<file path="src/rtl/alu_operand_sequencer.sv">
// Command sequencer around an external 32-bit combinational ALU: register file, operand staging, result capture and writeback.
// Latency: accept at T, result captured/written at T+1, res_valid after T+1; cmd_ready only in IDLE, result held until res_ready.
module alu_operand_sequencer #(
  parameter int NREGS = 8,
  parameter int AW    = 3,
  parameter int CW    = 16
) (
  input  logic          clk,
  input  logic          reset,
  input  logic          cmd_valid,
  output logic          cmd_ready,
  input  logic          cmd_ld,
  input  logic [2:0]    cmd_f,
  input  logic [AW-1:0] cmd_rd,
  input  logic [AW-1:0] cmd_rs1,
  input  logic [AW-1:0] cmd_rs2,
  input  logic [31:0]   cmd_imm,
  output logic [31:0]   alu_a,
  output logic [31:0]   alu_b,
  output logic [2:0]    alu_f,
  input  logic [31:0]   alu_y,
  input  logic          alu_zero,
  output logic          res_valid,
  input  logic          res_ready,
  output logic [31:0]   res_y,
  output logic          res_zero,
  output logic [AW-1:0] res_rd,
  output logic [CW-1:0] op_count
);

  typedef enum logic [1:0] {IDLE, EXEC, RESP} state_t;

  state_t        state, state_nxt;
  logic          accept_ld, accept_op, exec_done;
  logic [31:0]   rf [NREGS];
  logic [31:0]   rs1_val, rs2_val;
  logic [AW-1:0] rd_q;

  always_ff @(posedge clk or posedge reset) begin
    if (reset) state <= IDLE;
    else       state <= state_nxt;
  end

  always_comb begin
    state_nxt = state;
    cmd_ready = 1'b0;
    res_valid = 1'b0;
    accept_ld = 1'b0;
    accept_op = 1'b0;
    exec_done = 1'b0;
    case (state)
      IDLE: begin
        cmd_ready = !reset;
        if (cmd_valid && !reset) begin
          if (cmd_ld) begin
            accept_ld = 1'b1;
          end else begin
            accept_op = 1'b1;
            state_nxt = EXEC;
          end
        end
      end
      EXEC: begin
        exec_done = 1'b1;
        state_nxt = RESP;
      end
      RESP: begin
        res_valid = 1'b1;
        if (res_ready) state_nxt = IDLE;
      end
      default: state_nxt = IDLE;
    endcase
  end

  // r0 is never written, but the read path forces zero regardless
  assign rs1_val = (cmd_rs1 == '0) ? '0 : rf[cmd_rs1];
  assign rs2_val = (cmd_rs2 == '0) ? '0 : rf[cmd_rs2];

  always_ff @(posedge clk or posedge reset) begin
    if (reset) begin
      for (int i = 0; i < NREGS; i++) rf[i] <= '0;
    end else begin
      if (accept_ld && cmd_rd != '0) rf[cmd_rd] <= cmd_imm;
      if (exec_done && rd_q != '0)   rf[rd_q]   <= alu_y;
    end
  end

  always_ff @(posedge clk or posedge reset) begin
    if (reset) begin
      alu_a    <= '0;
      alu_b    <= '0;
      alu_f    <= '0;
      rd_q     <= '0;
      res_y    <= '0;
      res_zero <= 1'b0;
      res_rd   <= '0;
      op_count <= '0;
    end else begin
      if (accept_op) begin
        alu_a <= rs1_val;
        alu_b <= rs2_val;
        alu_f <= cmd_f;
        rd_q  <= cmd_rd;
      end
      if (exec_done) begin
        res_y    <= alu_y;
        res_zero <= alu_zero;
        res_rd   <= rd_q;
        op_count <= op_count + 1'b1;
      end
    end
  end

endmodule
</file>
<file path="config.mk">
export PLATFORM = asap7
export DESIGN_NAME = alu_operand_sequencer
export DESIGN_NICKNAME = d
export VERILOG_FILES = /design/src/rtl/alu_operand_sequencer.sv
export SDC_FILE = /design/constraint.sdc
export NUM_CORES = 1
export LEC_CHECK = 0
export BUFFER_PORTS_ARGS = -buffer_cell BUFx4_ASAP7_75t_R
export CORE_MARGIN = 1
export CORE_UTILIZATION = 56
export CORNER = BC
export DETAILED_ROUTE_END_ITERATION = 10
export PLACE_DENSITY = 0.85
export SYNTH_ARGS = -nofsm -noshare
export SYNTH_HDL_FRONTEND = slang
export SYNTH_SLANG_ARGS = --single-unit
</file>
<file path="constraint.sdc">
# times in ps, capacitances in fF
create_clock -name clk -period 740 [get_ports clk]
set_clock_uncertainty 5 [all_clocks]
set_input_delay 148 -clock clk [delete_from_list [all_inputs] [get_ports clk]]
set_output_delay 148 -clock clk [all_outputs]
set_load 2 [all_outputs]
</file>
==> results of run 1 <==
## final cells by class
type | count | area [um2] | share of cell area
multi-input cells | 1691 | 202 | 0.505
clock buffers | 30 | 7.95 | 0.0198
repair buffers | 234 | 24.2 | 0.0603
flip-flops and latches | 348 | 132 | 0.329
clock inverters | 4 | 0.598 | 0.00149
well taps | 236 | 6.88 | 0.0172
inverters | 265 | 11.7 | 0.0292
tie cells | 348 | 15.2 | 0.0380
## power groups by stage
stage	Clock (mW)	Sequential, mW	Combinational, mW
2_1_floorplan	0	1.41	1.19
3_3_place_gp	0	1.43	1.40
3_5_place_dp	0	1.44	1.43
4_1_cts	0.563	1.42	1.44
5_1_grt	0.583	1.44	1.50
6_report	0.568	1.43	1.45
## flip-flops by register name, summed over array words and instances, names as in the netlist
register  flops
rf          224
alu_a        32
alu_b        32
res_y        32
op_count     16
alu_f         3
rd_q          3
res_rd        3
state         2
res_zero      1
## worst max-delay path, stage by stage, from the launching register on
cell         delay, ps
DFFASRHQNx1        119
NAND2x1            156
NOR2x1              99
BUFx3               53
AND2x2              28
AO31x2              15
## cells in the mapped netlist (5+ instances only)
cell | number | area [um2]
OA211x2 | 130 | 15.2
AO21x1 | 98 | 8.57
OR2x2 | 199 | 17.4
AO31x2 | 63 | 14.7
OR3x1 | 105 | 9.19
XNOR2x2 | 8 | 1.28
OA21x2 | 42 | 4.29
BUFx4f | 5 | 0.583
BUFx6f | 9 | 1.31
BUFx3 | 12 | 1.05
AND3x1 | 197 | 17.2
DFFASRHQNx1 | 348 | 132
NAND2x1 | 137 | 12.0
AND2x2 | 104 | 9.10
OR5x1 | 9 | 1.05
OA31x2 | 225 | 49.2
AO221x1 | 62 | 9.04
AOI21x1 | 191 | 22.3
BUFx2 | 221 | 16.1
AND4x1 | 5 | 0.510
INVx1 | 264 | 11.5
NOR2x1 | 97 | 8.49
OAI21x1 | 6 | 0.700
## kinds of logic after synthesis
| family | after synthesis | share of synthesized area |
|---|---|---|
| AND/OR/NAND/NOR | 861 | 0.208 |
| AO/OA/AOI/OAI | 819 | 0.341 |
| buffers and inverters | 512 | 0.0841 |
| flip-flops | 348 | 0.362 |
| XOR/XNOR | 11 | 0.00496 |
| other | 1 | 0.000120 |
## routing by layer
layer,routed length [um],up-vias,track usage
M7,0,-,0
M6,9,0,0
M5,326,16,0.0283
M4,1770,339,0.0455
M3,4760,2904,0.312
M2,2710,15000,0.335
M1,-,9232,-
## through the flow
step           cells  setup WS, ps  cell area, um2  power, mW  hold slack, ps
2_1_floorplan   2899          13.2             380       2.60            40.2
3_3_place_gp    3122           271             392       2.83            37.4
3_5_place_dp    3122           263             392       2.87            38.8
4_1_cts         3156           257             401       3.42            39.4
5_1_grt         3156           235             401       3.52            41.7
6_report        3156           242             401       3.44            38.7
## how the worst max path moves through the flow
| stage | startpoint | endpoint | slack [ps] |
|---|---|---|---|
| 4_1_cts | state[1] | alu_b[30] | 257 |
| 5_1_grt | state[1] | alu_b[30] | 235 |
| 2_1_floorplan | reset | cmd_ready | 13 |
| 3_3_place_gp | reset | rf[204] | 271 |
| 3_5_place_dp | state[1] | alu_b[30] | 263 |
| 6_report | state[1] | rf[142] | 242 |
==> run summary, run 1 <==
Status: finished with violations
Failing checks: max-slew violations
Via count: 27,500
Hold Buf Count CTS: 0
R2r worst-path depth: 5
Psw: 1.18 mW
Max-Slew Margin vs Limit: -0.0340
R2r setup slk: 242 ps
Skew-Pair Late Insertion Delay: 74 ps
Req. time, crit path: 800 ps
DRC: 0
Clock Power Share: 0.165
# fillers: 3,058
Flop and latch count out of synthesis: 348
Avg Cell Area, Syn: 0.143 um2
Share of cells above drive strength 1: 0.360
Synth Warn #: 1
Max clock buf depth: 3
Diodes inserted: 0
Hold Crit Depth: 2
Number of post-CTS setup repair buffers: 0
Leak: 191 nW
Finished Core Util: 0.619
Most frequent cells in the layout: DFFASRHQNx1 (348), TIEHIx1 (348), INVx1 (263)
Main flop type after synthesis: DFFASRHQNx1
I/O Buffers: 202
Global route total overflow: 0
Core area: 647 um2
Number of primary I/O pins: 203
All-Layer GR Usage: 0.148
Crit Path Class: register to register
Pwr dens: 8580 mW/mm2
Final Max Tran Viols: 38
Drt via density: 8.71
RSZ-0062 raised after global routing: false
ANT nets after route: 0
Rows: 94
Clk sink count: 348
HP Start: op_count[15]
R2r endpoint: rf[142]
Initial Utilization: 0.564
Combinational fraction of design power: 0.420
Fin nets: 2,990
Sum Neg Setup Slack: 0 ps
Maximum clock frequency: 2010 MHz
Post-DR wirelength/cell: 3.04 um
Final Routed Wirelength: 9.58 mm
Die ar.: 757 um2
Slew of the pin with the lowest slew margin: 331 ps
Max_cap viols: 0
1st-iter DRT viols: 788
CTS clock-pin slew for the worst setup and hold paths: 15 ps
Largest net degree at the start of global routing: 131
H-tree depth: 1
Hold endpoint: op_count[15]
Crit-path max FO: 35
Routability Congestion: 0.581
CTS root buffer: BUFx8
Setup violations, final: 0
Worst hold path type: register to register
Vias in the first global route: 25,000
Seq pwr share: 0.415
Post-Syn Instances: 2,552
Post-route clock period utilization: 0.673
First-pass GRT wire length: 14.2 mm
Die Y: 27.5 um
Arrival @ worst endpoint: 557 ps
Num CTS Buffers: 20
CTS resizes: 0
CTS tree: done
Startpoint types: register
R2R Path Start: state[1]
Final Hold Fails: 0
Dpl hpwl: 5.85 mm
Period minus WS final: 498 ps
Sw Share: 0.344
Seq/Total Area, Yosys: 0.362
Synthesized area: 365 um2
Synth unique cells: 32
Layout area overhead: 9.89%
Drt first pass iters: 4
Async S/R FF share, synth: 1.00
Max IR drop VDD: 2.85 mV
Int Power: 2.26 mW
DIE WIDTH: 27.5 um
Setup crit end kind: register
Power figures use the tool's default switching activity.
==> run 2: changes to the inputs <==
==> constraint.sdc (replaced) <==
# times in ps, capacitances in fF
create_clock -name clk -period 407 [get_ports clk]
set_clock_uncertainty 5 [all_clocks]
set_input_delay 81.4 -clock clk [delete_from_list [all_inputs] [get_ports clk]]
set_output_delay 81.4 -clock clk [all_outputs]
set_load 2 [all_outputs]
==> run summary, run 2 (synthesis gave the netlist of run 1 again) <==
CTS root buffer: BUFx8
CTS clock-pin slew for the worst setup and hold paths: 19 ps (+4 ps)
M4 Wirelength: 1.88 mm (+6.2%)
Register area: 132 um2 (unchanged)
CP max-delay cell: OR4x1
CTS resizes: 0 (unchanged)
DIE WIDTH: 27.5 um (unchanged)
Num CTS Buffers: 20 (unchanged)
Via count: 27,600 (+0.44%)
Skew-Pair Late Insertion Delay: 72 ps (-2 ps)
Max IR drop VDD: 5.08 mV (+78%)
Worst Setup EP: rf[207]
Layout area overhead: 11.1%
H-tree depth: 1 (unchanged)
WL M3: 4.74 mm (-0.59%)
Max-Slew Margin vs Limit: 0.115 (+0.149)
Maximum clock frequency: 3240 MHz (+61%)
R2R Path Start: rd_q[2]
Max reg flops: 224 (unchanged)
Sum Neg Setup Slack: 0 ps (unchanged)
Drt via density: 8.61 (-1.2%)
Drt first pass iters: 6 (+2)
Critical Path Source: rd_q[2]
Critical Path Stages: 5 (unchanged)
RSZ-0062 raised after global routing: false
Largest Register: rf
Status: complete, no violations
Period minus WS final: 308 ps (-189 ps)
Setup crit end kind: register
Post-DR wirelength/cell: 3.00 um (-1.1%)
# fillers: 2,988 (-2.3%)
Leak: 196 nW (+2.7%)
Global route total overflow: 0 (unchanged)
I/O Buffers: 202 (unchanged)
R2r setup slk: 99 ps (-144 ps)
Number of primary I/O pins: 203 (unchanged)
Largest net degree at the start of global routing: 123 (-6.1%)
Crit-path leading delay family: simple AND/OR/NAND/NOR gates
Wl on M2: 2.63 mm (-2.8%)
Max_cap viols: 0 (unchanged)
R2r worst-path depth: 5 (unchanged)
Final Hold Fails: 0 (unchanged)
Final Max Tran Viols: 0 (-100%)
Clk sink count: 348 (unchanged)
Vias in the first global route: 25,000 (-0.064%)
CTS tree: done
Pwr dens: 15,400 mW/mm2 (+80%)
Multi-input logic area: 202 um2 (unchanged)
Max incr delay on CP: 71 ps (-85 ps)
Diodes inserted: 0 (unchanged)
CP Buf/Inv Count: 1 (unchanged)
Routability Congestion: 0.586 (+0.95%)
Crit Path Class: register to register
Rows: 94 (unchanged)
Startpoint types: register
All-Layer GR Usage: 0.148 (about the same)
Dpl hpwl: 6.31 mm (+7.8%)
Req. time, crit path: 454 ps (-345 ps)
Initial Utilization: 0.564 (unchanged)
Core area: 647 um2 (unchanged)
R2r endpoint: rf[207]
First-pass GRT wire length: 14.2 mm (about the same)
Post-route clock period utilization: 0.758 (+0.0851)
Final Routed Wirelength: 9.63 mm (+0.53%)
Setup violations, final: 0 (unchanged)
Slew of the pin with the lowest slew margin: 283 ps (-47.7 ps)
Fin nets: 3,039 (+1.6%)
ANT nets after route: 0 (unchanged)
Worst hold path type: primary input to asynchronous set/reset pin
Finished Core Util: 0.626 (+0.00701)
DRC: 0 (unchanged)
Share of cells above drive strength 1: 0.371 (+0.0110)
CP Cell Sequence: NAND2x1, OR4x1, BUFx3, OR2x2, OA31x2
Hold Buf Count CTS: 0 (unchanged)
Most frequent cells in the layout: DFFASRHQNx1 (348), TIEHIx1 (348), INVx1 (263)
Arrival @ worst endpoint: 356 ps (-202 ps)
Number of post-CTS setup repair buffers: 0 (unchanged)
Crit-path max FO: 18 (-49%)
Die Y: 27.5 um (unchanged)
Max clock buf depth: 3 (unchanged)
1st-iter DRT viols: 881 (+12%)
Die ar.: 757 um2 (unchanged)
-- run 2: cell count changes in the layout (fill, tap and decap cells not counted), moves of 2 or more --
cell and change:
BUFx3 +38, BUFx8 -2, INVx4 +3, BUFx2 +2, BUFx6f +11
-- run 2: power breakdown --
part           internal, mW  switching, mW  total, mW
combinational          1.49           1.14       2.63
clock                 0.524          0.482       1.01
sequential             2.06          0.552       2.61
-- run 2: per-stage QoR --
| stage | total power, mW | area (um2) | cells | setup slack [ps] | hold WS (ps) |
|---|---|---|---|---|---|
| finish | 6.25 | 405 | 3207 | 98.6 | 16.4 |
| global route | 6.39 | 405 | 3207 | 101 | 16.2 |
| CTS | 6.22 | 405 | 3207 | 110 | 18.8 |
| detailed placement | 5.24 | 397 | 3171 | 97.3 | 38.1 |
| global placement | 5.16 | 397 | 3171 | 98.7 | 37.9 |
| floorplan | 4.70 | 380 | 2899 | 9.77 | 40.2 |
-- run 2: how the worst min path moves through the flow --
stage	start	to	slack, ps	cells after the start
final	reset	res_y[0]	16	2
after global routing	reset	res_y[0]	16	2
after CTS	reset	op_count[4]	19	2
after detailed placement	op_count[15]	op_count[15]	38	2
after global placement	op_count[15]	op_count[15]	38	2
after floorplan	op_count[15]	op_count[15]	40	2
-- run 2: worst register-to-register path, delay by kind of cell (launching register included) --
kind	cells	stage delay, ps
AOI/OAI and AO/OA	1	20
and+or+nand+nor	3	165
DFF	1	62
buffers and inverters	1	39
-- run 2: routing by layer --
metal  global-route usage  part of all wire
M3                  0.310              0.49
M4                 0.0503              0.20
M6               0.000163           0.00083
M7                0.00117           0.00083
M5                 0.0319             0.038
M2                  0.329              0.27
-- run 2: cell type report --
class	count	area share
multi-input combinational	1691	0.499
sequential	348	0.326
timing repair buffer	283	0.0718
tie	348	0.0376
inverter	265	0.0289
clock buffer	29	0.0185
tap	236	0.0170
clock inverter	7	0.00151
==> run 3: changes to the inputs <==
--- a/config.mk
+++ b/config.mk
@@ -5,12 +5,13 @@
 export SDC_FILE = /design/constraint.sdc
 export NUM_CORES = 1
 export LEC_CHECK = 0
+export ABC_AREA = 1
 export BUFFER_PORTS_ARGS = -buffer_cell BUFx4_ASAP7_75t_R
 export CORE_MARGIN = 1
-export CORE_UTILIZATION = 56
+export CORE_UTILIZATION = 55
 export CORNER = BC
 export DETAILED_ROUTE_END_ITERATION = 10
-export PLACE_DENSITY = 0.85
+export PLACE_DENSITY = 0.84
 export SYNTH_ARGS = -nofsm -noshare
 export SYNTH_HDL_FRONTEND = slang
 export SYNTH_SLANG_ARGS = --single-unit
==> constraint.sdc (replaced) <==
# times in ps, capacitances in fF
create_clock -name clk -period 270 [get_ports clk]
set_clock_uncertainty 5 [all_clocks]
set_input_delay 54 -clock clk [delete_from_list [all_inputs] [get_ports clk]]
set_output_delay 54 -clock clk [all_outputs]
set_load 2 [all_outputs]
==> run summary, run 3 <==
Status: complete, no violations
Wl on M2: 2.65 mm (+0.57%)
Vias in the first global route: 25,700 (+2.7%)
CTS root buffer: BUFx8
Leak: 199 nW (+1.2%)
Top cells by area, synth: DFFASRHQNx1 (37%), OAI21x1 (18%), AO21x1 (6.8%)
Synth top cells by count: OAI21x1 (545), INVx1 (374), DFFASRHQNx1 (348)
Max-Slew Margin vs Limit: 0.263 (+0.148)
All-Layer GR Usage: 0.150 (+0.00225)
Setup crit end kind: register
Cell with the most instances after synthesis: OAI21x1
Synth unique cells: 30 (-6.3%)
DIE WIDTH: 27.4 um (-0.41%)
Rows: 93 (-1.1%)
Global route total overflow: 0 (unchanged)
Maximum clock frequency: 4060 MHz (+25%)
Post-route clock period utilization: 0.912 (+0.155)
Number of post-CTS setup repair buffers: 0 (unchanged)
Layout area overhead: 11.9%
Via count: 28,100 (+1.7%)
Routability Congestion: 0.610 (+4.0%)
RSZ-0062 raised after global routing: false
H-tree depth: 1 (unchanged)
Synth Warn #: 1 (unchanged)
First-pass GRT wire length: 14.4 mm (+1.5%)
Design area: 397 um2 (-2.0%)
Crit Path Class: register to register
Avg Cell Area, Syn: 0.125 um2 (-12%)
Largest net degree at the start of global routing: 121 (-1.6%)
Max IR drop VDD: 7.60 mV (+50%)
Period minus WS final: 246 ps (-62.0 ps)
Max clock buf depth: 3 (unchanged)
Critical Path Source: state[1]
Startpoint types: register
Number of primary I/O pins: 203 (unchanged)
Clk sink count: 348 (unchanged)
Most common cell after layout, fill and taps aside: OAI21x1
HP Start: alu_y[29]
Final Max Tran Viols: 0 (unchanged)
WL M3: 4.75 mm (+0.21%)
Synthesized area: 355 um2 (-2.7%)
DRC: 0 (unchanged)
CTS clock-pin slew for the worst setup and hold paths: 18 ps (about the same)
Drt first pass iters: 4 (-2)
Arrival @ worst endpoint: 294 ps (-61 ps)
I/O Buffers: 202 (unchanged)
Pwr dens: 22,100 mW/mm2 (+43%)
Drt via density: 7.98 (-7.4%)
Hold slack final: 3.15 ps (-13.3 ps)
ANT nets after route: 0 (unchanged)
Sum Neg Setup Slack: 0 ps (unchanged)
Post-Syn Instances: 2,831 (+11%)
Synth top area share: 0.372 (+0.00985)
Diodes inserted: 0 (unchanged)
Share of cells above drive strength 1: 0.194 (-0.177)
Skew-Pair Late Insertion Delay: 71 ps (about the same)
# fillers: 3,274 (+9.6%)
1st-iter DRT viols: 487 (-45%)
Post-DR wirelength/cell: 2.70 um (-10%)
Final Routed Wirelength: 9.52 mm (-1.1%)
Dpl hpwl: 6.28 mm (-0.49%)
Main flop type after synthesis: DFFASRHQNx1
Die ar.: 751 um2 (-0.82%)
Initial Utilization: 0.558 (-0.00549)
Setup violations, final: 0 (unchanged)
R2R Path Start: state[1]
Num CTS Buffers: 20 (unchanged)
Fin nets: 3,357 (+10%)
Slew of the pin with the lowest slew margin: 236 ps (-47.4 ps)
CTS tree: done
Cell taking the most area after synthesis: DFFASRHQNx1
Die Y: 27.4 um (-0.41%)
M4 Wirelength: 1.82 mm (-3.5%)
Largest Register: rf
Max_cap viols: 0 (unchanged)
Finished Core Util: 0.625 (-0.00180)
Crit-path max FO: 32 (+14)
Core area: 636 um2 (-1.7%)
Area after DPL: 386 um2 (-2.9%)
Seq/Total Area, Yosys: 0.372 (+0.00985)
Max reg flops: 224 (unchanged)
Most frequent cells in the layout: OAI21x1 (545), INVx1 (372), DFFASRHQNx1 (348), TIEHIx1 (348), AO21x1 (274)
Worst hold path type: primary input to register
Final Hold Fails: 0 (unchanged)
Req. time, crit path: 318 ps (-136 ps)
Async S/R FF share, synth: 1.00 (unchanged)
Flop and latch count out of synthesis: 348 (unchanged)
[run 3: cell count changes after synthesis, sizes merged, moves of 69 or more]
cell	delta
OAI21	+539
OA31	-225
OR2	-199
AO21	+176
OA21	+155
NAND2	+131
OA211	-130
INV	+124
OR3	-105
AOI21	-101
AND2	-69
[run 3: power by group]
| group | switching [mW] | internal (mW) | total (mW) |
|---|---|---|---|
| clock | 0.726 | 0.806 | 1.53 |
| combinational | 2.04 | 1.74 | 3.79 |
| sequential | 0.466 | 2.99 | 3.46 |
[run 3: logic make-up (layout without fill, tap and decap cells)]
| family | count (synthesis) | in the layout | share of synthesized area |
|---|---|---|---|
| other | 1 | 348 | 0.000123 |
| buffers and inverters | 649 | 760 | 0.112 |
| AND/OR/NAND/NOR | 716 | 716 | 0.178 |
| AO/OA/AOI/OAI | 1106 | 1106 | 0.333 |
| flip-flops | 348 | 348 | 0.372 |
| XOR/XNOR | 11 | 11 | 0.00497 |
[run 3: metrics by stage]
step	total power [mW]	setup WS [ps]	cells
2_1_floorplan	6.55	0.496	3178
3_3_place_gp	7.15	31.2	3445
3_5_place_dp	7.24	29.2	3445
4_1_cts	8.75	23.7	3519
5_1_grt	9.03	21.6	3522
6_report	8.77	23.7	3522
[run 3: worst paths after layout]
path / end / slack (ps) / cells after the start
max reg2reg: rf[48] / 24 / 6
min in group asynchronous: rf[52] / 5 / 3
max: rf[48] / 24 / 6
max in group asynchronous: res_y[25] / 106 / 4
min: res_y[29] / 3 / 2
min reg2reg: op_count[15] / 42 / 2
[run 3: worst max-delay path: stages, from the launching register on]
cell,delay [ps]
DFFASRHQNx1,59
INVx2,11
NOR2x2,21
AND3x1,31
BUFx3,54
NAND2x1,17
OAI21x1,9
[run 3: per-layer routing]
metal | share of wire | vias to the layer above | global-route usage
M1 | - | 9763 | -
M2 | 0.28 | 15100 | 0.337
M3 | 0.50 | 2947 | 0.317
M4 | 0.19 | 320 | 0.0469
M5 | 0.032 | 6 | 0.0300
M6 | 0 | 2 | 0
M7 | 0.00021 | - | 0
[run 3: layout make-up]
class	count	area (um2)	area share
multi-input combinational	1833	183	0.461
sequential	348	132	0.332
timing repair buffer	335	34.0	0.0857
inverter	389	17.6	0.0442
tie	348	15.2	0.0383
clock buffer	30	7.68	0.0193
tap	233	6.79	0.0171
clock inverter	6	0.773	0.00195
[run 3: what timing repair did]
item | in CTS | in global routing
endpoints found under the hold margin | 37 | 3
gates resized for setup | 0 | 0
hold buffers | 38 | 3
